This design was run with a modified .lib file in place of the original IHP SG13G2 PDK's. Gate delays, capacitances and power were changed (see the excerpt below), so these are not the results of the original IHP SG13G2. The PDK's .lef, .gds and wire RC files are unchanged.

===== config.mk =====
export PLATFORM = ihp-sg13g2
export DESIGN_NAME = replay_buffer_param
export DESIGN_NICKNAME = d
export VERILOG_FILES = /design/src/rtl/replay_buffer_pkg.sv /design/src/rtl/replay_buffer_param_store.sv /design/src/rtl/replay_buffer_param.sv
export SDC_FILE = /design/constraint.sdc
export NUM_CORES = 1
export LEC_CHECK = 0
export BUFFER_PORTS_ARGS = -buffer_cell sg13g2_buf_2
export CORE_UTILIZATION = 30
export DETAILED_ROUTE_END_ITERATION = 6
export LIB_FILES = /design/modified/sg13g2_stdcell_typ_1p20V_25C.lib
export PLACE_DENSITY_LB_ADDON = 0.2
export SYNTH_ARGS = -nofsm -noshare
export SYNTH_HDL_FRONTEND = slang
export SYNTH_HIERARCHICAL = 1
export SYNTH_SLANG_ARGS = --single-unit

===== constraint.sdc =====
create_clock -name clk -period 2 [get_ports clk]
set_input_delay 0.2 -clock clk [delete_from_list [all_inputs] [get_ports clk]]
set_output_delay 0.2 -clock clk [all_outputs]
set_load 0.05 [all_outputs]

===== src/rtl/replay_buffer_pkg.sv =====
// Shared types and helpers for the DLL replay buffer.
// Optional feature macro used by the top: REPLAY_NUM_EN (replay counter + retrain output).
package replay_buffer_pkg;

   typedef enum logic [1:0] {
      IDLE   = 2'd0,
      PURGE  = 2'd1,
      REPLAY = 2'd2
   } state_e;

   localparam logic [1:0] NONE_CODE = 2'b00;
   localparam logic [1:0] ACK_CODE  = 2'b01;
   localparam logic [1:0] NAK_CODE  = 2'b10;

   // True when a is at or before b in modulo-2^seq_w sequence space,
   // i.e. (b - a) mod 2^seq_w falls in the lower half of the number space.
   function automatic logic seq_le(input logic [31:0] a, input logic [31:0] b, input int seq_w);
      logic [31:0] mask;
      logic [31:0] diff;
      mask = (32'd1 << seq_w) - 32'd1;
      diff = (b - a) & mask;
      return (diff < (32'd1 << (seq_w - 1)));
   endfunction

endpackage


===== src/rtl/replay_buffer_param_store.sv =====
// Entry storage for the replay buffer: DEPTH x W register array,
// one synchronous write port and one asynchronous read port.
module replay_store
   import replay_buffer_pkg::*;
#(
   parameter int DEPTH = 8,
   parameter int W     = 140
) (
   input  logic                     clk,
   input  logic                     we,
   input  logic [$clog2(DEPTH)-1:0] waddr,
   input  logic [W-1:0]             wdata,
   input  logic [$clog2(DEPTH)-1:0] raddr,
   output logic [W-1:0]             rdata
);

   logic [W-1:0] mem_q [DEPTH];

   // Write port: store one {seq, tlp} entry per accepted write.
   // NOTE: the array has no reset; validity is tracked solely by the pointers in
   // the top, so clearing every slot would only add reset fan-out for no benefit.
   // NOTE: clocked state always uses non-blocking assignments so every flop
   // samples pre-edge values regardless of block evaluation order.
   always_ff @(posedge clk) begin
      if (we) begin
         mem_q[waddr] <= wdata;
      end
   end

   assign rdata = mem_q[raddr];

endmodule


===== src/rtl/replay_buffer_param.sv =====
// DLL replay buffer: stores TLPs until ACKed, purges on ACK/NAK and replays
// all unacknowledged TLPs (oldest first) as DOUT_W beats on NAK or timeout.
// Optional feature macro: REPLAY_NUM_EN adds a 2-bit replay counter and the
// retrain output pulse on the fourth consecutive replay without progress.
module replay_buffer_param
   import replay_buffer_pkg::*;
#(
   parameter int DIN_W  = 128,
   parameter int DOUT_W = 16,
   parameter int DEPTH  = 8,
   parameter int SEQ_W  = 12
) (
   input  logic              clk,
   input  logic              reset_n,
   input  logic              we,
   input  logic [DIN_W-1:0]  din,
   input  logic [SEQ_W-1:0]  seq,
   input  logic [1:0]        ack_nack,
   input  logic [SEQ_W-1:0]  ack_seq,
   input  logic              tim_out,
   input  logic              busy_n,
   output logic              ready,
   output logic [DOUT_W-1:0] dout,
   output logic              dout_vld,
   output logic              dout_sop,
   output logic              dout_eop,
`ifdef REPLAY_NUM_EN
   output logic              retrain,
`endif
   output logic              empty
);

   localparam int NB = DIN_W / DOUT_W;
   localparam int AW = $clog2(DEPTH);
   localparam int BW = (NB > 1) ? $clog2(NB) : 1;
   localparam int EW = SEQ_W + DIN_W;

   typedef logic [AW:0] ptr_t;

   localparam ptr_t          PTR_ONE   = ptr_t'(1);
   localparam logic [BW-1:0] BEAT_ONE  = BW'(1);
   localparam logic [BW-1:0] LAST_BEAT = BW'(NB - 1);

   state_e                state_q, state_d;
   ptr_t                  wr_ptr_q, wr_ptr_d;
   ptr_t                  rd_ptr_q, rd_ptr_d;
   ptr_t                  rp_q, rp_d;
   ptr_t                  rp_nxt;
   logic [BW-1:0]         beat_q, beat_d;
   logic [BW-1:0]         beat_sel;
   logic                  replay_q, replay_d;
   logic [1:0]            pend_q, pend_d;
   logic [SEQ_W-1:0]      pend_seq_q, pend_seq_d;
   logic [SEQ_W-1:0]      purge_seq_q, purge_seq_d;
   logic [DOUT_W-1:0]     dout_q, dout_d;
   logic                  vld_q, vld_d;
   logic                  sop_q, sop_d;
   logic                  eop_q, eop_d;

   logic                  full;
   logic                  empty_w;
   logic                  wr_en;
   logic                  cmd_vld;
   logic [AW-1:0]         rd_addr;
   logic [EW-1:0]         rd_entry;
   logic [SEQ_W-1:0]      head_seq;
   logic [NB-1:0][DOUT_W-1:0] rd_beats;

   assign full     = (wr_ptr_q[AW-1:0] == rd_ptr_q[AW-1:0]) && (wr_ptr_q[AW] != rd_ptr_q[AW]);
   assign empty_w  = (wr_ptr_q == rd_ptr_q);
   assign ready    = !full && (state_q == IDLE);
   assign wr_en    = we && ready;
   assign cmd_vld  = (ack_nack == ACK_CODE) || (ack_nack == NAK_CODE);
   assign rd_addr  = (state_q == REPLAY) ? rp_q[AW-1:0] : rd_ptr_q[AW-1:0];
   assign head_seq = rd_entry[EW-1 -: SEQ_W];
   assign rd_beats = rd_entry[DIN_W-1:0];
   assign beat_sel = LAST_BEAT - beat_q;
   assign rp_nxt   = rp_q + PTR_ONE;

   replay_store #(
      .DEPTH (DEPTH),
      .W     (EW)
   ) u_store (
      .clk   (clk),
      .we    (wr_en),
      .waddr (wr_ptr_q[AW-1:0]),
      .wdata ({seq, din}),
      .raddr (rd_addr),
      .rdata (rd_entry)
   );

   // Next-state logic: FSM, pointers, pending ACK/NAK and replay beat generation.
   always_comb begin
      // NOTE: every variable gets a default before any branch so no path leaves
      // a value unassigned, which would otherwise infer a latch.
      state_d     = state_q;
      wr_ptr_d    = wr_en ? (wr_ptr_q + PTR_ONE) : wr_ptr_q;
      rd_ptr_d    = rd_ptr_q;
      rp_d        = rp_q;
      beat_d      = beat_q;
      replay_d    = replay_q;
      pend_d      = pend_q;
      pend_seq_d  = pend_seq_q;
      purge_seq_d = purge_seq_q;
      dout_d      = dout_q;
      vld_d       = 1'b0;
      sop_d       = sop_q;
      eop_d       = eop_q;

      // Outside IDLE the latest ACK/NAK is parked until the FSM returns to IDLE.
      if ((state_q != IDLE) && cmd_vld) begin
         pend_d     = ack_nack;
         pend_seq_d = ack_seq;
      end

      unique case (state_q)
         IDLE: begin
            pend_d = NONE_CODE;
            if (cmd_vld) begin
               state_d     = PURGE;
               replay_d    = (ack_nack == NAK_CODE);
               purge_seq_d = ack_seq;
            end else if (pend_q != NONE_CODE) begin
               state_d     = PURGE;
               replay_d    = (pend_q == NAK_CODE);
               purge_seq_d = pend_seq_q;
            end else if (tim_out && !empty_w) begin
               state_d = REPLAY;
               rp_d    = rd_ptr_q;
               beat_d  = '0;
            end
         end

         PURGE: begin
            if (!empty_w && seq_le(32'(head_seq), 32'(purge_seq_q), SEQ_W)) begin
               rd_ptr_d = rd_ptr_q + PTR_ONE;
            end else if (replay_q && !empty_w) begin
               state_d  = REPLAY;
               replay_d = 1'b0;
               rp_d     = rd_ptr_q;
               beat_d   = '0;
            end else begin
               state_d  = IDLE;
               replay_d = 1'b0;
            end
         end

         REPLAY: begin
            if (busy_n) begin
               dout_d = rd_beats[beat_sel];
               vld_d  = 1'b1;
               sop_d  = (beat_q == '0);
               eop_d  = (beat_q == LAST_BEAT);
               if (beat_q == LAST_BEAT) begin
                  beat_d = '0;
                  rp_d   = rp_nxt;
                  if (rp_nxt == wr_ptr_q) begin
                     state_d = IDLE;
                  end
               end else begin
                  beat_d = beat_q + BEAT_ONE;
               end
            end
         end

         default: begin
            state_d = IDLE;
         end
      endcase
   end

   // State and output registers; asynchronous reset returns everything to idle/empty.
   always_ff @(posedge clk or negedge reset_n) begin
      if (!reset_n) begin
         state_q     <= IDLE;
         wr_ptr_q    <= '0;
         rd_ptr_q    <= '0;
         rp_q        <= '0;
         beat_q      <= '0;
         replay_q    <= 1'b0;
         pend_q      <= NONE_CODE;
         pend_seq_q  <= '0;
         purge_seq_q <= '0;
         dout_q      <= '0;
         vld_q       <= 1'b0;
         sop_q       <= 1'b0;
         eop_q       <= 1'b0;
      end else begin
         state_q     <= state_d;
         wr_ptr_q    <= wr_ptr_d;
         rd_ptr_q    <= rd_ptr_d;
         rp_q        <= rp_d;
         beat_q      <= beat_d;
         replay_q    <= replay_d;
         pend_q      <= pend_d;
         pend_seq_q  <= pend_seq_d;
         purge_seq_q <= purge_seq_d;
         dout_q      <= dout_d;
         vld_q       <= vld_d;
         sop_q       <= sop_d;
         eop_q       <= eop_d;
      end
   end

   assign dout     = dout_q;
   assign dout_vld = vld_q;
   assign dout_sop = sop_q;
   assign dout_eop = eop_q;
   assign empty    = empty_w;

`ifdef REPLAY_NUM_EN
   logic       go_replay;
   logic       ack_free;
   logic [1:0] rnum_q, rnum_d;
   logic       retrain_q, retrain_d;

   assign go_replay = (state_d == REPLAY) && (state_q != REPLAY);
   assign ack_free  = (state_q == PURGE) && !replay_q && (rd_ptr_d != rd_ptr_q);

   // Replay counter: counts replay starts, wraps from 3 with a retrain pulse,
   // and is cleared whenever an ACK actually retires an entry.
   always_comb begin
      rnum_d    = rnum_q;
      retrain_d = 1'b0;
      if (go_replay) begin
         retrain_d = (rnum_q == 2'd3);
         rnum_d    = rnum_q + 2'd1;
      end else if (ack_free) begin
         rnum_d = 2'd0;
      end
   end

   // Replay counter and retrain registers.
   always_ff @(posedge clk or negedge reset_n) begin
      if (!reset_n) begin
         rnum_q    <= 2'd0;
         retrain_q <= 1'b0;
      end else begin
         rnum_q    <= rnum_d;
         retrain_q <= retrain_d;
      end
   end

   assign retrain = retrain_q;
`endif

endmodule


===== ihp-sg13g2_excerpts/config.mk =====
# Some lines of ihp-sg13g2/config.mk
# The design's config.mk overrides what is set with ?=.
export DONT_USE_CELLS += \
sg13g2_lgcp_1 \
sg13g2_sighold \
sg13g2_slgcp_1 \
sg13g2_dfrbp_2
export MIN_ROUTING_LAYER    ?= Metal2
export MAX_ROUTING_LAYER    ?= Metal5

===== ihp-sg13g2_excerpts/tech.lef =====
# Some lines of ihp-sg13g2/lef/sg13g2_tech.lef
LAYER Metal2
  TYPE ROUTING ;
  DIRECTION VERTICAL ;
  PITCH 0.48 ;
  WIDTH 0.20 ;
END Metal2
LAYER Metal3
  TYPE ROUTING ;
  DIRECTION HORIZONTAL ;
  PITCH 0.42 ;
  WIDTH 0.20 ;
END Metal3
LAYER Metal4
  TYPE ROUTING ;
  DIRECTION VERTICAL ;
  PITCH 0.48 ;
  WIDTH 0.20 ;
END Metal4
LAYER Metal5
  TYPE ROUTING ;
  DIRECTION HORIZONTAL ;
  PITCH 0.42 ;
  WIDTH 0.20 ;
END Metal5
# Some lines of ihp-sg13g2/lef/sg13g2_stdcell.lef
SITE CoreSite
  CLASS CORE ;
  SIZE 0.48 BY 3.78 ;
END CoreSite

===== ihp-sg13g2_excerpts/setRC.tcl =====
# Some lines of ihp-sg13g2/setRC.tcl
# kohm/um and pF/um, for estimates until the routed wires are extracted.
set_layer_rc -layer Metal2 -resistance 2.53519E-03 -capacitance 1.69121E-04
set_layer_rc -layer Metal3 -resistance 1.54329E-03 -capacitance 1.82832E-04
set_layer_rc -layer Metal4 -resistance 6.31424E-04 -capacitance 1.66454E-04
set_layer_rc -layer Metal5 -resistance 6.84051E-04 -capacitance 8.57431E-05
set_wire_rc -signal -resistance 2.07259E-03 -capacitance 1.73072E-04
set_wire_rc -clock -resistance 2.48603E-03 -capacitance 1.44812E-04

===== ihp-sg13g2_excerpts/modified/cells.lib =====
/* Modified .lib (not the original IHP SG13G2 values) */
/* An excerpt, not the whole library; the values are the modified ones that the flow read. Cells:
   for some kinds of gate, the type with the most instances after synthesis of the first run. It
   also covers part of the worst setup path after layout of the first run. Some of that path's arcs
   have their delay table, with only the index points near the path's slews and loads. Of an arc's
   conditions, only those that set its delay on the path are kept. The other tables are samples, cut
   to their first index points. Everything else is left out. */
/* /design/modified/sg13g2_stdcell_typ_1p20V_25C.lib (modified) */
library (sg13g2_stdcell_typ_1p20V_25C) {
  delay_model : table_lookup;
  capacitive_load_unit (1,pf);
  leakage_power_unit : "1pW";
  time_unit : "1ns";
  voltage_unit : "1V";
  input_threshold_pct_fall : 50;
  input_threshold_pct_rise : 50;
  nom_voltage : 1.2;
  output_threshold_pct_fall : 50;
  output_threshold_pct_rise : 50;
  slew_lower_threshold_pct_fall : 20;
  slew_lower_threshold_pct_rise : 20;
  slew_upper_threshold_pct_fall : 80;
  slew_upper_threshold_pct_rise : 80;
  power_lut_template (POWER_7x7ds1) {
    variable_1 : input_transition_time;
    variable_2 : total_output_net_capacitance;
  }
  lu_table_template (TIMING_DELAY_7x7ds1) {
    variable_1 : input_net_transition;
    variable_2 : total_output_net_capacitance;
  }
  power_lut_template (passive_POWER_7x1ds1) {
    variable_1 : input_transition_time;
  }
  cell (sg13g2_a21oi_1) {
    area : 9.072;
    cell_leakage_power : 106.464;
    pin (Y) {
      direction : "output";
      function : "!((A1*A2)+B1)";
    }
    pin (A1) {
      direction : "input";
      capacitance : 0.00373726;
      rise_capacitance : 0.00370254;
      fall_capacitance : 0.00377198;
    }
    pin (A2) {
      direction : "input";
      capacitance : 0.00378137;
      rise_capacitance : 0.00383882;
      fall_capacitance : 0.00372392;
    }
    pin (B1) {
      direction : "input";
      capacitance : 0.00356908;
      rise_capacitance : 0.00365651;
      fall_capacitance : 0.00348166;
    }
  }
  cell (sg13g2_a21oi_2) {
    area : 14.5152;
    pin (Y) {
      direction : "output";
      function : "!((A1*A2)+B1)";
      timing () {
        related_pin : "A1";
        timing_sense : negative_unate;
        timing_type : combinational;
        cell_fall (TIMING_DELAY_7x7ds1) {
          index_1 ("0.174, 0.3294");
          index_2 ("0.001, 0.0468, 0.078");
          values ( \
            "0.0750187, 0.197615, 0.261208", \
            "0.0966716, 0.251906, 0.326009" \
          );
        }
      }
    }
    pin (A1) {
      direction : "input";
      capacitance : 0.00720817;
      rise_capacitance : 0.00714006;
      fall_capacitance : 0.00727627;
    }
    pin (A2) {
      direction : "input";
      capacitance : 0.00753955;
      rise_capacitance : 0.00765249;
      fall_capacitance : 0.00742661;
    }
    pin (B1) {
      direction : "input";
      capacitance : 0.00699374;
      rise_capacitance : 0.00716925;
      fall_capacitance : 0.00681821;
    }
  }
  cell (sg13g2_and2_1) {
    area : 9.072;
    cell_leakage_power : 222.928;
    pin (X) {
      direction : "output";
      function : "(A*B)";
      timing () {
        related_pin : "A";
        timing_sense : positive_unate;
        timing_type : combinational;
        cell_rise (TIMING_DELAY_7x7ds1) {
          index_1 ("0.0186, 0.0966, 0.174");
          index_2 ("0.001, 0.0234");
          values ( \
            "0.0716013, 0.145889", \
            "0.106366, 0.181705", \
            "0.12918, 0.205411" \
          );
        }
      }
    }
    pin (A) {
      direction : "input";
      capacitance : 0.00312735;
      rise_capacitance : 0.00312958;
      fall_capacitance : 0.00312511;
    }
    pin (B) {
      direction : "input";
      capacitance : 0.00311943;
      rise_capacitance : 0.00318508;
      fall_capacitance : 0.00305377;
    }
  }
  cell (sg13g2_buf_1) {
    area : 7.2576;
    cell_leakage_power : 126.865;
    pin (X) {
      direction : "output";
      function : "A";
      internal_power () {
        related_pin : "A";
        rise_power (POWER_7x7ds1) {
          index_1 ("0.0186, 0.0966, 0.174");
          index_2 ("0.001, 0.0234, 0.039");
          values ( \
            "0.00474297, 0.00508327, 0.00507453", \
            "0.00451773, 0.00479666, 0.00486041", \
            "0.00454926, 0.00475388, 0.00476104" \
          );
        }
      }
    }
    pin (A) {
      direction : "input";
      capacitance : 0.00235393;
      rise_capacitance : 0.00238444;
      fall_capacitance : 0.00232341;
    }
  }
  cell (sg13g2_buf_8) {
    area : 23.5872;
    pin (X) {
      direction : "output";
      function : "A";
      timing () {
        related_pin : "A";
        timing_sense : positive_unate;
        timing_type : combinational;
        cell_fall (TIMING_DELAY_7x7ds1) {
          index_1 ("0.0186, 0.0966");
          index_2 ("0.001, 0.1872, 0.312");
          values ( \
            "0.0611496, 0.124726, 0.159373", \
            "0.0971921, 0.161942, 0.196647" \
          );
        }
      }
    }
    pin (A) {
      direction : "input";
      capacitance : 0.00890841;
      rise_capacitance : 0.0090572;
      fall_capacitance : 0.00875963;
    }
  }
  cell (sg13g2_dfrbpq_1) {
    area : 48.9888;
    cell_leakage_power : 689.197;
    pin (Q) {
      direction : "output";
      function : "IQ";
      timing () {
        related_pin : "CLK";
        timing_sense : non_unate;
        timing_type : rising_edge;
        cell_rise (TIMING_DELAY_7x7ds1) {
          index_1 ("0.0186, 0.0966");
          index_2 ("0.001, 0.0234");
          values ( \
            "0.110982, 0.157305", \
            "0.137657, 0.184388" \
          );
        }
      }
    }
    pin (CLK) {
      direction : "input";
      capacitance : 0.00379446;
      rise_capacitance : 0.00406801;
      fall_capacitance : 0.00347532;
      internal_power () {
        rise_power (passive_POWER_7x1ds1) {
          index_1 ("0.0186, 0.0966");
          values ( \
            "0.0109363, 0.0105539" \
          );
        }
      }
    }
    pin (D) {
      direction : "input";
      capacitance : 0.00194488;
      rise_capacitance : 0.00193106;
      fall_capacitance : 0.00195872;
    }
    pin (RESET_B) {
      direction : "input";
      capacitance : 0.00696872;
      rise_capacitance : 0.00698233;
      fall_capacitance : 0.00695738;
    }
    ff (IQ,IQN) {
      clear : "RESET_B'";
      clocked_on : "CLK";
      next_state : "D";
    }
  }
  cell (sg13g2_inv_1) {
    area : 5.4432;
    cell_leakage_power : 65.5233;
    pin (Y) {
      direction : "output";
      function : "!(A)";
      timing () {
        related_pin : "A";
        timing_sense : negative_unate;
        timing_type : combinational;
        cell_rise (TIMING_DELAY_7x7ds1) {
          index_1 ("0.0186, 0.0966, 0.174");
          index_2 ("0.001, 0.0234, 0.039");
          values ( \
            "0.0131614, 0.054334, 0.0820077", \
            "0.0254934, 0.0815226, 0.110299", \
            "0.031654, 0.103059, 0.135192" \
          );
        }
      }
    }
    pin (A) {
      direction : "input";
      capacitance : 0.00283878;
      rise_capacitance : 0.00289001;
      fall_capacitance : 0.00278755;
    }
  }
  cell (sg13g2_mux2_1) {
    area : 18.144;
    cell_leakage_power : 312.851;
    pin (X) {
      direction : "output";
      function : "(!S*A0)+(S*A1)";
      internal_power () {
        related_pin : "S";
        rise_power (POWER_7x7ds1) {
          index_1 ("0.0186, 0.0966");
          index_2 ("0.001, 0.0234");
          values ( \
            "0.00889523, 0.00926822", \
            "0.00880572, 0.0091598" \
          );
        }
      }
    }
    pin (A0) {
      direction : "input";
      capacitance : 0.00383716;
      rise_capacitance : 0.00389575;
      fall_capacitance : 0.00377855;
    }
    pin (A1) {
      direction : "input";
      capacitance : 0.00398076;
      rise_capacitance : 0.00403912;
      fall_capacitance : 0.0039224;
    }
    pin (S) {
      direction : "input";
      capacitance : 0.00696943;
      rise_capacitance : 0.00703329;
      fall_capacitance : 0.00690556;
    }
  }
  cell (sg13g2_mux2_2) {
    area : 19.9584;
    pin (X) {
      direction : "output";
      function : "(!S*A0)+(S*A1)";
      timing () {
        related_pin : "S";
        timing_sense : negative_unate;
        timing_type : combinational;
        when : "(A0 * !A1)";
        cell_fall (TIMING_DELAY_7x7ds1) {
          index_1 ("0.0186, 0.0966");
          index_2 ("0.001, 0.0468, 0.078, 0.1296");
          values ( \
            "0.116771, 0.174144, 0.201911, 0.245244", \
            "0.141121, 0.198679, 0.226302, 0.269674" \
          );
        }
      }
    }
    pin (A0) {
      direction : "input";
      capacitance : 0.00382547;
      rise_capacitance : 0.00387994;
      fall_capacitance : 0.00377099;
    }
    pin (A1) {
      direction : "input";
      capacitance : 0.00396787;
      rise_capacitance : 0.00402253;
      fall_capacitance : 0.00391321;
    }
    pin (S) {
      direction : "input";
      capacitance : 0.00695821;
      rise_capacitance : 0.00702227;
      fall_capacitance : 0.00689414;
    }
  }
  cell (sg13g2_nand2_1) {
    area : 7.2576;
    cell_leakage_power : 111.306;
    pin (Y) {
      direction : "output";
      function : "!(A*B)";
    }
    pin (A) {
      direction : "input";
      capacitance : 0.00349198;
      rise_capacitance : 0.00354244;
      fall_capacitance : 0.00344151;
    }
    pin (B) {
      direction : "input";
      capacitance : 0.00360353;
      rise_capacitance : 0.0037462;
      fall_capacitance : 0.00346084;
    }
  }
  cell (sg13g2_nand2_2) {
    area : 10.8864;
    pin (Y) {
      direction : "output";
      function : "!(A*B)";
      timing () {
        related_pin : "B";
        timing_sense : negative_unate;
        timing_type : combinational;
        cell_fall (TIMING_DELAY_7x7ds1) {
          index_1 ("0.0186, 0.0966");
          index_2 ("0.001, 0.0468");
          values ( \
            "0.034546, 0.137181", \
            "0.0590762, 0.175258" \
          );
        }
      }
    }
    pin (A) {
      direction : "input";
      capacitance : 0.00676586;
      rise_capacitance : 0.00687791;
      fall_capacitance : 0.00665383;
    }
    pin (B) {
      direction : "input";
      capacitance : 0.00691289;
      rise_capacitance : 0.0072023;
      fall_capacitance : 0.00662348;
    }
  }
  cell (sg13g2_nor2_1) {
    area : 7.2576;
    cell_leakage_power : 97.0205;
    pin (Y) {
      direction : "output";
      function : "!(A+B)";
      timing () {
        related_pin : "A";
        timing_sense : negative_unate;
        timing_type : combinational;
        cell_fall (TIMING_DELAY_7x7ds1) {
          index_1 ("0.0186, 0.0966, 0.174");
          index_2 ("0.001, 0.0234, 0.039");
          values ( \
            "0.0178544, 0.0544282, 0.0789925", \
            "0.0365201, 0.0875054, 0.113901", \
            "0.0472242, 0.112638, 0.143456" \
          );
        }
      }
    }
    pin (A) {
      direction : "input";
      capacitance : 0.00307109;
      rise_capacitance : 0.0030423;
      fall_capacitance : 0.00309987;
    }
    pin (B) {
      direction : "input";
      capacitance : 0.00294825;
      rise_capacitance : 0.0030227;
      fall_capacitance : 0.00287379;
    }
  }
  cell (sg13g2_o21ai_1) {
    area : 9.072;
    cell_leakage_power : 126.64;
    pin (Y) {
      direction : "output";
      function : "!((A1+A2)*B1)";
      timing () {
        related_pin : "A1";
        timing_sense : negative_unate;
        timing_type : combinational;
        cell_rise (TIMING_DELAY_7x7ds1) {
          index_1 ("0.0186, 0.0966");
          index_2 ("0.001, 0.0234");
          values ( \
            "0.0701836, 0.234808", \
            "0.100116, 0.268834" \
          );
        }
      }
    }
    pin (A1) {
      direction : "input";
      capacitance : 0.00421444;
      rise_capacitance : 0.00433023;
      fall_capacitance : 0.00409865;
    }
    pin (A2) {
      direction : "input";
      capacitance : 0.00417575;
      rise_capacitance : 0.00440942;
      fall_capacitance : 0.00394207;
    }
    pin (B1) {
      direction : "input";
      capacitance : 0.00401204;
      rise_capacitance : 0.00412453;
      fall_capacitance : 0.00389955;
    }
  }
  cell (sg13g2_or2_1) {
    area : 9.072;
    cell_leakage_power : 189.577;
    pin (X) {
      direction : "output";
      function : "(A+B)";
      timing () {
        related_pin : "A";
        timing_sense : positive_unate;
        timing_type : combinational;
        cell_rise (TIMING_DELAY_7x7ds1) {
          index_1 ("0.0186, 0.0966, 0.174");
          index_2 ("0.001, 0.0234");
          values ( \
            "0.0411477, 0.0893089", \
            "0.0682772, 0.11682", \
            "0.0857728, 0.134951" \
          );
        }
      }
    }
    pin (A) {
      direction : "input";
      capacitance : 0.00318469;
      rise_capacitance : 0.0031725;
      fall_capacitance : 0.00319687;
    }
    pin (B) {
      direction : "input";
      capacitance : 0.00296328;
      rise_capacitance : 0.00303016;
      fall_capacitance : 0.0028964;
    }
  }
  cell (sg13g2_tiehi) {
    area : 7.2576;
    cell_leakage_power : 99.8737;
    pin (L_HI) {
      direction : "output";
      function : "1";
    }
  }
  cell (sg13g2_xor2_1) {
    area : 14.5152;
    cell_leakage_power : 221.78;
    pin (X) {
      direction : "output";
      function : "(A^B)";
      timing () {
        related_pin : "A";
        timing_sense : non_unate;
        timing_type : combinational;
        cell_rise (TIMING_DELAY_7x7ds1) {
          index_1 ("0.0186, 0.0966, 0.174");
          index_2 ("0.001, 0.0234, 0.039");
          values ( \
            "0.0428701, 0.139187, 0.205154", \
            "0.0637579, 0.16335, 0.229532", \
            "0.0765405, 0.18369, 0.250426" \
          );
        }
      }
    }
    pin (A) {
      direction : "input";
      capacitance : 0.00689432;
      rise_capacitance : 0.00697638;
      fall_capacitance : 0.00681226;
    }
    pin (B) {
      direction : "input";
      capacitance : 0.00616273;
      rise_capacitance : 0.00626012;
      fall_capacitance : 0.00606534;
    }
  }
}

Results with the modified .lib:
Cells and area after synthesis of the first run, for the excerpt's cell types
{"cell_type": "mux2_1", "count": 1298, "area_um2": 23550.9}
{"cell_type": "dfrbpq_1", "count": 1183, "area_um2": 57953.8}
{"cell_type": "buf_1", "count": 156, "area_um2": 1132.2}
{"cell_type": "buf_8", "count": 117, "area_um2": 2759.7}
{"cell_type": "o21ai_1", "count": 40, "area_um2": 362.9}
{"cell_type": "nand2_1", "count": 36, "area_um2": 261.3}
{"cell_type": "a21oi_1", "count": 32, "area_um2": 290.3}
{"cell_type": "and2_1", "count": 20, "area_um2": 181.4}
{"cell_type": "inv_1", "count": 17, "area_um2": 92.5}
{"cell_type": "nor2_1", "count": 14, "area_um2": 101.6}
{"cell_type": "xor2_1", "count": 10, "area_um2": 145.2}
{"cell_type": "or2_1", "count": 2, "area_um2": 18.1}
{"cell_type": "mux2_2", "count": 1, "area_um2": 20.0}
{"cell_type": "a21oi_2", "count": 1, "area_um2": 14.5}
{"cell_type": "nand2_2", "count": 1, "area_um2": 10.9}
{"cell_type": "tiehi", "count": 1, "area_um2": 7.3}
{"cell_type": "other types (21)", "count": 501, "area_um2": 15013.9}
{"cell_type": "total", "count": 3430, "area_um2": 101916.4}

Worst setup path after layout of the first run, arc by arc
Loads are pin plus wire capacitance. Wire resistance can move a delay away from a plain table lookup.
{"block": "layout_path_start", "kind": "flip-flop to flip-flop", "launch_clk_at_ns": 0.4187}
{"cell_type": "dfrbpq_1", "arc": "CLK->Q", "edge_in_out": "rise->rise", "wire_delay_in_ns": 0.0000, "in_slew_ns": 0.0252, "fanout": 2, "output_load_pF": 0.0078, "cell_delay_ns": 0.1272}
{"cell_type": "nor2b_2", "arc": "B_N->Y", "edge_in_out": "rise->rise", "wire_delay_in_ns": 0.0001, "in_slew_ns": 0.0295, "fanout": 3, "output_load_pF": 0.0222, "cell_delay_ns": 0.1038}
{"cell_type": "buf_2", "arc": "A->X", "edge_in_out": "rise->rise", "wire_delay_in_ns": 0.0006, "in_slew_ns": 0.0759, "fanout": 1, "output_load_pF": 0.0078, "cell_delay_ns": 0.0913}
{"cell_type": "mux2_2", "arc": "S->X", "edge_in_out": "rise->fall", "wire_delay_in_ns": 0.0000, "in_slew_ns": 0.0289, "fanout": 5, "output_load_pF": 0.0654, "cell_delay_ns": 0.1932}
{"cell_type": "buf_8", "arc": "A->X", "edge_in_out": "fall->fall", "wire_delay_in_ns": 0.0012, "in_slew_ns": 0.0917, "fanout": 7, "output_load_pF": 0.0522, "cell_delay_ns": 0.1123}
{"cell_type": "buf_1", "arc": "A->X", "edge_in_out": "fall->fall", "wire_delay_in_ns": 0.0014, "in_slew_ns": 0.0347, "fanout": 1, "output_load_pF": 0.0082, "cell_delay_ns": 0.0749}
{"cell_type": "mux4_1", "arc": "S1->X", "edge_in_out": "fall->rise", "wire_delay_in_ns": 0.0001, "in_slew_ns": 0.0336, "fanout": 1, "output_load_pF": 0.0053, "cell_delay_ns": 0.0852}
{"cell_type": "mux2_1", "arc": "A1->X", "edge_in_out": "rise->rise", "wire_delay_in_ns": 0.0000, "in_slew_ns": 0.0312, "fanout": 3, "output_load_pF": 0.0218, "cell_delay_ns": 0.1074}
{"cell_type": "nand2_2", "arc": "B->Y", "edge_in_out": "rise->fall", "wire_delay_in_ns": 0.0004, "in_slew_ns": 0.0740, "fanout": 2, "output_load_pF": 0.0081, "cell_delay_ns": 0.0694}
{"cell_type": "a221oi_1", "arc": "A1->Y", "edge_in_out": "fall->rise", "wire_delay_in_ns": 0.0001, "in_slew_ns": 0.0444, "fanout": 1, "output_load_pF": 0.0067, "cell_delay_ns": 0.1553}
{"cell_type": "nor2_1", "arc": "A->Y", "edge_in_out": "rise->fall", "wire_delay_in_ns": 0.0001, "in_slew_ns": 0.1385, "fanout": 1, "output_load_pF": 0.0062, "cell_delay_ns": 0.0558}
{"cell_type": "o21ai_1", "arc": "A1->Y", "edge_in_out": "fall->rise", "wire_delay_in_ns": 0.0001, "in_slew_ns": 0.0358, "fanout": 2, "output_load_pF": 0.0139, "cell_delay_ns": 0.1721}
{"cell_type": "a21oi_2", "arc": "A1->Y", "edge_in_out": "rise->fall", "wire_delay_in_ns": 0.0001, "in_slew_ns": 0.1792, "fanout": 6, "output_load_pF": 0.0299, "cell_delay_ns": 0.1533}
{"cell_type": "buf_1", "arc": "A->X", "edge_in_out": "fall->fall", "wire_delay_in_ns": 0.0007, "in_slew_ns": 0.1176, "fanout": 1, "output_load_pF": 0.0061, "cell_delay_ns": 0.1008}
{"cell_type": "nor3_2", "arc": "C->Y", "edge_in_out": "fall->rise", "wire_delay_in_ns": 0.0000, "in_slew_ns": 0.0303, "fanout": 4, "output_load_pF": 0.0261, "cell_delay_ns": 0.1162}
{"cell_type": "a21o_1", "arc": "A2->X", "edge_in_out": "rise->rise", "wire_delay_in_ns": 0.0003, "in_slew_ns": 0.1452, "fanout": 1, "output_load_pF": 0.0033, "cell_delay_ns": 0.1308}
{"block": "layout_capture", "t_arrival_ns": 2.2731, "required_ns": 2.3410, "path_slack_ns": 0.0679}

Results with the modified .lib:
==> results of run 1 <==
worst min-delay path by stage:
| stage | to | depth (start not counted) |
|---|---|---|
| after floorplan | rd_ptr_q[3]$_DFFE_PN0P_ | 1 |
| after CTS | rp_q[0]$_DFFE_PN0P_ | 2 |
| after detailed placement | rd_ptr_q[3]$_DFFE_PN0P_ | 1 |
| final | rp_q[1]$_DFFE_PN0P_ | 2 |
| after global placement | rd_ptr_q[3]$_DFFE_PN0P_ | 1 |
| after global routing | rp_q[0]$_DFFE_PN0P_ | 2 |
layout make-up:
class	instances	area (sq um)	area share
Antenna cell	4	21.8	0.000176
Clock buffer	210	9490	0.0768
Inverter	18	103	0.000837
Multi-Input combinational cell	1843	37700	0.305
Sequential cell	1183	58000	0.469
Tie cell	1120	8130	0.0658
Timing Repair Buffer	799	10100	0.0821
power groups by stage:
stage | Sequential [mW] | Combinational (mW) | Clock [mW]
6_report | 51.8 | 34.3 | 21.4
2_1_floorplan | 50.6 | 27.0 | 0
3_5_place_dp | 52.2 | 34.5 | 0
5_1_grt | 52.8 | 37.1 | 22.6
3_3_place_gp | 52.2 | 34.4 | 0
4_1_cts | 52.0 | 35.0 | 21.7
Yosys cell counts, types with 5 or more instances:
master,count,area share
inv_1,17,0.00091
buf_16,32,0.014
mux2_1,1298,0.23
buf_1,156,0.011
nand2_1,36,0.0026
buf_2,64,0.0057
o21ai_1,40,0.0036
nor3_1,11,0.00098
nand3_1,6,0.00053
a21oi_1,32,0.0028
xnor2_1,9,0.0013
xor2_1,10,0.0014
dfrbpq_1,1183,0.57
buf_4,16,0.0023
a21o_1,5,0.00062
nor2b_1,5,0.00045
nor2_2,6,0.00064
and2_1,20,0.0018
a22oi_1,7,0.00075
nand2b_1,12,0.0011
mux4_1,312,0.12
nor2_1,14,0.0010
buf_8,117,0.027
worst reg2reg max path: stages (launching register included):
cell and delay, ns:
dfrbpq_1 0.13, nor2b_2 0.10, buf_2 0.09, mux2_2 0.19, buf_8 0.11, buf_1 0.08
mux4_1 0.09, mux2_1 0.11, nand2_2 0.07, a221oi_1 0.16, nor2_1 0.06, o21ai_1 0.17
a21oi_2 0.15, buf_1 0.10, nor3_2 0.12, a21o_1 0.13
sequential cells by signal (all words and copies together), names as in the netlist:
name / flops
dout: 16
rd_ptr_q: 4
dout_vld: 1
u_store/mem_q: 1120
dout_sop: 1
purge_seq_q: 12
replay_q: 1
dout_eop: 1
pend_q: 2
rp_q: 4
beat_q: 3
pend_seq_q: 12
wr_ptr_q: 4
state_q: 2
layer usage:
metal,share of wire,track usage,up-vias
Metal5,0.00031,0,-
Metal3,0.48,0.122,87
Metal4,0.0055,0.000408,10
Metal1,-,-,16300
Metal2,0.51,0.154,14000
logic make-up (layout without fill, tap and decap cells):
logic type,Yosys count,count (layout)
other,1,1124
DFF,1183,1183
muxes,1611,1611
xor gates and xnor gates,19,19
AOI/OAI and AO/OA,87,87
buffers and inverters,403,1027
and+or+nand+nor,126,126
timing repair:
item / in CTS / in global routing
hold endpoints to repair: 1148 / 0
resized for setup: 8 / 17
pin swaps: 1 / 11
setup endpoints to repair: 9 / 28
setup buffers: 0 / 7
hold buffers: 158 / 0
==> metrics.cfg, run 1 <==
[synth]
synthFlopType=dfrbpq_1
avgSynthCellArea_sq_um=29.7
ys_ff_latch=1183
muxShareOfSynthArea=0.348
synth.distinct_cells=37
synthCells=3430
synth_seq_area_share=0.569
yosys_warnings=4
synth_xor_area_frac=0.00271
synth-compound-area-share=0.00820
synth_area_sq_um=102000
synth_comb_area_leader=multiplexers
synth-simple-area-share=0.0110

[cells_and_area]
final_cell_mix=mux2_1, dfrbpq_1, tiehi, mux4_1, buf_2
layout-drive-gt1-share=0.135
nets=5321
postLayoutCellArea_sq_um=124000
area_delta_synth_final_pct=21.2
fin_cells=5177
fill_cells=20000
final_common_cell=mux2_1
finalCoreUtilization=0.367

[power_and_ir_drop]
switchingPower_mw=28.4
p_seq_frac=0.482
netSwitchingFraction=0.264
p_clk_frac=0.199
p_int_mw=79.2
power.static_leakage_nw=23900
power_mw=108
combPwrFrac=0.319
ir_worst_vdd_mv=7.64
power.density_nw_per_um2=871

[placement]
detailedPlace.worstSlack_ns=-0.0372
globalplace.congestion=0.455
post_dp_cell_area_sq_um=111000
hpwl_um=153000
dp_cells=4799
io_buffers=179

[cts]
root_buffer=buf_16
clk_latency_ns=0.42
clk_path_buf_depth=4
cts-buffers-inserted=197
htree_levels=5
cts_tree=built
clock-sinks=1183
clk_pin_slew_worst_paths_ns=0.03

[sta]
post-route-period-util=0.966
drv_fanout=1
postLayoutSetupSlackWorst_ns=0.0679
min_period_ns=1.93
maxSlewViolCount=0
hold_viol_final=0
finalSetupViolations=0
rsz0062_at_grt=yes
fin_tns_setup_ns=0
worst_pin_slew_ns=0.426
fmax_mhz=518
worst_slew_margin_rel=0.830
skew_ns=0.00697
hold-worst-slack_ns=0.182

[min_path]
min_path_type=input port to async pin

[routing]
wirelength_um=205000
initialDrtViolationCount=945
ant_nets=0
vias_per_cell=5.87
drt-metal2-wl_um=104000
wl_metal4_um=1120
dr.pass1.iters=4
drc_errors=0
metal3WireLength_um=98900
vias=30400
wl_per_cell_um=39.5

[setup_path]
crit_slowest_cell=mux2_2
worstPathCellList=nor2b_2, buf_2, mux2_2, buf_8, buf_1, mux4_1, mux2_1, nand2_2, a221oi_1, nor2_1, o21ai_1, a21oi_2, buf_1, nor3_2, a21o_1
cp.arrival_ns=2.27
path_common_cell=buf_1
cpLargestDelayFamily=compound AO/OA/AOI/OAI gates
critPathBufInv=4
start_kind=register
r2r-end=rp_q[0]$_DFFE_PN0P_
r2r_start=state_q[1]$_DFFE_PN0P_
crit_end=rp_q[0]$_DFFE_PN0P_
worstSetupEndpointType=register
critPathKind=register to register
ff2ff_setup_slack_ns=0.07
max_stage_delay_ns=0.19
crit_cells=15
required_ns=2.34
critical_path.max_fanout=7
ff2ff_path_depth=15
cp-startpoint=state_q[1]$_DFFE_PN0P_

[global_route]
grt_pass1_vias=35000
grt_pass1_wl_um=294000
grt_max_degree=17
grt_use_total=0.0685
antenna_found_initial=11
overflow=0

[run]
maxCapViolCount=0

[die]
initial_core_util=0.303
die_w_um=618
die_h_um=618
ios=180
num_tap_cells=0
dieArea_sq_um=382000
rows=153
coreArea_sq_um=337000

[status]
outcome=finished, violations left
violations=fanout limit

No activity file was read; power rests on OpenSTA's default activity.
==> run 2: changes to the inputs <==
- BUFFER_PORTS_ARGS: -buffer_cell sg13g2_buf_2 -> -buffer_cell sg13g2_buf_4
Results with the modified .lib:
==> run 2 against run 1 <==
  * The flow still finishes with violations (fanout limit)
  * Critical path depth rose by 2
  * Clock-buffer cell count did not move
  * Combinational power rose by 2%
  * Utilization rose by 0.65 points
  * First-iteration DRC count fell by 3.9%
  * Largest power group unchanged
  * Highest routed layer unchanged
==> metrics.cfg, run 2 (synthesis results as in run 1) <==
[die]
ios=180
coreArea_sq_um=337000
num_tap_cells=0
die_w_um=618
rows=153
die_h_um=618
initial_core_util=0.303
dieArea_sq_um=382000

[cts]
clk_pin_slew_worst_paths_ns=0.03
cts_tree=built
clk_latency_ns=0.44
root_buffer=buf_16
clock-sinks=1183
htree_levels=5
clk_path_buf_depth=4
cts-buffers-inserted=197

[routing]
wirelength_um=208000
drt-metal2-wl_um=106000
vias_per_cell=5.87
wl_metal4_um=503
metal3WireLength_um=101000
vias=30500
ant_nets=0
wl_per_cell_um=40.1
drc_errors=0
dr.pass1.iters=4
initialDrtViolationCount=908

[power_and_ir_drop]
ir_worst_vdd_mv=12.1
power.static_leakage_nw=23700
power.density_nw_per_um2=862
power_mw=108

[sta]
skew_ns=0.0147
post-route-period-util=0.976
hold_viol_final=0
min_period_ns=1.95
finalSetupViolations=0
maxSlewViolCount=0
rsz0062_at_grt=yes
drv_fanout=1
worst_slew_margin_rel=0.777
fmax_mhz=512
worst_pin_slew_ns=0.558

[setup_path]
worstPathCellList=nor2b_2, buf_8, mux2_1, buf_8, buf_4, mux4_1, mux2_1, nand2b_1, o21ai_1, buf_1, nor4_1, o21ai_1, mux2_2, a21oi_2, buf_2, nor3_2, a21o_1
cpLargestDelayFamily=buffers and inverters
required_ns=2.35
crit_slowest_cell=dfrbpq_1
critPathBufInv=5
critPathKind=register to register
critical_path.max_fanout=6
worstSetupEndpointType=register
start_kind=register
max_stage_delay_ns=0.13
cp.arrival_ns=2.31

[global_route]
overflow=0
antenna_found_initial=10
grt_use_metal2=0.156
gr-usage-metal4=0
grt_use_total=0.0699
grt_pass1_wl_um=299000
grt_pass1_vias=35200
top_usage_layer=Metal2
use_metal3=0.126
grt_max_degree=17

[cells_and_area]
largest_register_ffs=1120
top_register=u_store/mem_q
final_cell_mix=mux2_1, dfrbpq_1, tiehi, mux4_1, buf_4
final_common_cell=mux2_1
layout-drive-gt1-share=0.140
area_delta_synth_final_pct=23.4
nets=5337
fin_cells=5190
fill_cells=19900

[run]
maxCapViolCount=0

[status]
violations=fanout limit
outcome=finished, violations left

[placement]
io_buffers=179
globalplace.congestion=0.455
hpwl_um=156000
dp_cells=4804

[min_path]
min_path_type=input port to register

run 2: cell count changes in the layout (fill, tap and decap cells not counted), sizes merged:
cell / delta
buf: +15
dlygate4sd3: +1
antennanp: -3
run 2: metrics by stage:
stage / TNS [ns] / cell area (sq um) / hold WS [ns] / setup WS [ns] / utilization
finish: 0 / 126000 / 0.176 / 0.0481 / 0.373
global placement: -1.17 / 113000 / 0.223 / -0.189 / 0.337
floorplan: 0 / 110000 / 0.203 / 0.00470 / -
detailed placement: -0.969 / 113000 / 0.223 / -0.170 / 0.337
CTS: 0 / 126000 / 0.00473 / 0.00670 / 0.373
global route: -0.166 / 126000 / 0.0471 / -0.0470 / 0.373
run 2: worst min-delay path, stage by stage:
cell	delay [ns]
buf_4	0.06
and2_1	0.08
buf_4	0.10
buf_1	0.10
xor2_1	0.05
run 2: final cells by class:
cell class / instances / area (sq um) / share of cell area
Clock buffer: 210 / 9490 / 0.0755
Antenna cell: 1 / 5.44 / 0.0000433
Inverter: 18 / 103 / 0.000822
Multi-Input combinational cell: 1843 / 37700 / 0.300
Timing Repair Buffer: 815 / 12300 / 0.0982
Tie cell: 1120 / 8130 / 0.0646
Sequential cell: 1183 / 58000 / 0.461
run 2: metal layers:
layer,share of wire,vias up
Metal1,-,16300
Metal2,0.51,14000
Metal3,0.49,90
Metal4,0.0024,16
Metal5,0.00048,-
run 2: final timing paths:
check / from / endpoint / slack (ns) / cells after the start
max: state_q[1]$_DFFE_PN0P_ / rp_q[0]$_DFFE_PN0P_ / 0.05 / 17
min: we / wr_ptr_q[0]$_DFFE_PN0P_ / 0.18 / 5
max reg2reg: state_q[1]$_DFFE_PN0P_ / rp_q[0]$_DFFE_PN0P_ / 0.05 / 17
min reg2reg: rd_ptr_q[3]$_DFFE_PN0P_ / rd_ptr_q[3]$_DFFE_PN0P_ / 0.22 / 1
max in group asynchronous: reset_n / wr_ptr_q[0]$_DFFE_PN0P_ / 1.07 / 4
min in group asynchronous: reset_n / dout[6]$_DFFE_PN0P_ / 0.37 / 2
run 2: where the power goes:
group	switching (mW)	internal, mW
clock network	8.76	12.7
registers	4.89	47.0
logic	14.9	20.1
total	28.6	79.8
run 2: repair_timing:
item                                   in CTS  in global routing
resized for setup                          18                 12
pin swaps                                   0                  7
endpoints found under the hold margin    1149                  0
setup buffers                               2                 14
hold buffers                              159                  0
setup endpoints to repair                  14                 28
==> run 3: changes to the inputs <==
- ABC_AREA: not set -> 1
- SKIP_CTS_REPAIR_TIMING: not set -> 1
Results with the modified .lib:
==> run 3 against run 2 <==
  * The run still ends with fanout limit unresolved
  * Via count is 62% higher
  * Synthesized area is 23% higher
  * Clock skew is 0.00055 ns higher
  * Critical path type unchanged
  * Critical path depth is 3 higher
  * Utilization is 3.3 points lower
  * Sequential power is 2% higher
  * Non-clock buffer count is 512 higher
  * Sequential share of layout area is 5.2 points lower
  * Combinational power is 15% higher
  * Largest cell class unchanged
==> metrics.cfg, run 3 <==
[placement]
detailedPlace.worstSlack_ns=-0.226
hpwl_um=216000
io_buffers=179
globalplace.congestion=0.462

[sta]
post-route-period-util=0.967
fin_tns_setup_ns=0
finalSetupViolations=0
maxSlewViolCount=0
skew_ns=0.0152
min_period_ns=1.93
worst_slew_margin_rel=0.796
drv_fanout=1
rsz0062_at_grt=yes
postLayoutSetupSlackWorst_ns=0.0652
fmax_mhz=517
hold_viol_final=0
worst_pin_slew_ns=0.512

[synth]
synth-simple-area-share=0.233
synthFlopType=dfrbpq_1
synth.distinct_cells=31
synth_seq_area_share=0.461
synth_comb_area_leader=simple AND/OR/NAND/NOR gates
synth_top_cell_area_share=0.461
synth-compound-area-share=0.142
synth_area_sq_um=126000
synth_xor_area_frac=0.00196
ys_ff_latch=1183
synth.most_common_cell=nor2_1
synth_common_cells=nor2_1, dfrbpq_1, a21oi_2, nor3_1, nor2_2
synthTopCellsByArea=dfrbpq_1, buf_16, a21oi_2
yosys_warnings=4
avgSynthCellArea_sq_um=18.9
synthCells=6659
synth_top_area_cell=dfrbpq_1
muxShareOfSynthArea=0.000144

[routing]
wl_per_cell_um=31.9
drt-metal2-wl_um=146000
metal3WireLength_um=131000
dr.pass1.iters=5
wl_metal4_um=4050
vias=49300
wirelength_um=280000
initialDrtViolationCount=2159
ant_nets=0
drc_errors=0
vias_per_cell=5.61

[setup_path]
cp.arrival_ns=2.29
required_ns=2.36
start_kind=register
ff2ff_setup_slack_ns=0.07
worstSetupEndpointType=register
critical_path.max_fanout=8
r2r_start=state_q[1]$_DFFE_PN0P_
r2r-end=dout[12]$_DFFE_PN0P_
ff2ff_path_depth=20
critPathKind=register to register

[cells_and_area]
nets=8940
final_common_cell=nor2_1
top_register=u_store/mem_q
final_cell_mix=nor2_1, dfrbpq_1, a21oi_2, tiehi, nor3_1
layout-drive-gt1-share=0.332
largest_register_ffs=1120
area_delta_synth_final_pct=12.7

[min_path]
min_path_type=input port to register
min_path_cells=3
worstHoldStart=din[66]
hold_path_end=u_store/mem_q[5][66]$_DFFE_PP_

[power_and_ir_drop]
ir_worst_vdd_mv=16.6
power.static_leakage_nw=30000
power.density_nw_per_um2=810

[global_route]
grt_pass1_vias=51900
grt_max_degree=17
grt_pass1_wl_um=408000
antenna_found_initial=7
overflow=0
grt_use_total=0.0764

[cts]
clk_path_buf_depth=4
cts_tree=built
clk_latency_ns=0.45
clock-sinks=1183
cts-buffers-inserted=197
htree_levels=5
root_buffer=buf_16
clk_pin_slew_worst_paths_ns=0.03

[die]
num_tap_cells=0
initial_core_util=0.302
coreArea_sq_um=416000
die_h_um=682
dieArea_sq_um=466000
rows=170
ios=180
die_w_um=682

[status]
violations=fanout limit
outcome=finished, violations left

[run]
maxCapViolCount=0

## run 3: stage by stage
step | utilization | hold WS (ns) | cells | total power, mW | cell area [sq um]
final | 0.341 | 0.129 | 8794 | 115 | 142000
after global routing | 0.341 | 0.0187 | 8792 | 122 | 142000
after CTS | 0.333 | -0.281 | 8623 | 115 | 138000
after detailed placement | 0.310 | 0.206 | 8413 | 93.0 | 129000
after global placement | 0.310 | 0.213 | 8413 | 92.6 | 129000
after floorplan | - | 0.195 | 7778 | 81.6 | 134000
## run 3: worst max-delay path: stages, from the launching register on
cell	delay [ns]
dfrbpq_2	0.13
inv_2	0.02
nor2_2	0.07
buf_8	0.09
a21oi_2	0.05
inv_2	0.04
buf_16	0.09
inv_16	0.03
buf_4	0.09
buf_8	0.10
buf_8	0.10
buf_4	0.10
buf_2	0.09
nor2_2	0.03
nor3_1	0.03
nor3_2	0.09
nor2_2	0.05
a22oi_1	0.12
nand3_1	0.36
a22oi_1	0.15
inv_1	0.03
## run 3: worst max path at each step
stage,slack [ns],start,endpoint
finish,0.07,state_q[1]$_DFFE_PN0P_,dout[12]$_DFFE_PN0P_
global route,-0.05,state_q[1]$_DFFE_PN0P_,dout[9]$_DFFE_PN0P_
CTS,-0.23,state_q[1]$_DFFE_PN0P_,dout[12]$_DFFE_PN0P_
detailed placement,-0.23,state_q[1]$_DFFE_PN0P_,dout[9]$_DFFE_PN0P_
global placement,-0.24,state_q[1]$_DFFE_PN0P_,dout[12]$_DFFE_PN0P_
floorplan,0.31,state_q[1]$_DFFE_PN0P_,rd_ptr_q[3]$_DFFE_PN0P_
## run 3: cell families after synthesis
group,count (synthesis)
AO/OA/AOI/OAI,1270
XOR/XNOR,17
buffers and inverters,779
flip-flops,1183
multiplexers,1
other,1
AND/OR/NAND/NOR,3408
## run 3: layout make-up
class                           count  area, sq um
Timing Repair Buffer             1327        17000
Antenna cell                        2         10.9
Clock buffer                      210         9490
Tie cell                         1120         8130
Sequential cell                  1183        58000
Inverter                          256         1460
Multi-Input combinational cell   4696        47600
Fill cell                       26800       274000
## run 3: metal layers
layer   track usage  share of wire  vias to the layer above
Metal2        0.176           0.52                    22800
Metal4     0.000463          0.014                        6
Metal5            0        0.00015                        -
Metal3        0.132           0.47                      525
Metal1            -              -                    26000
## run 3: where the power goes
group,internal [mW],switching (mW)
clock,12.7,8.95
combinational,13.6,26.5
sequential,47.7,5.28
total,74.0,40.7
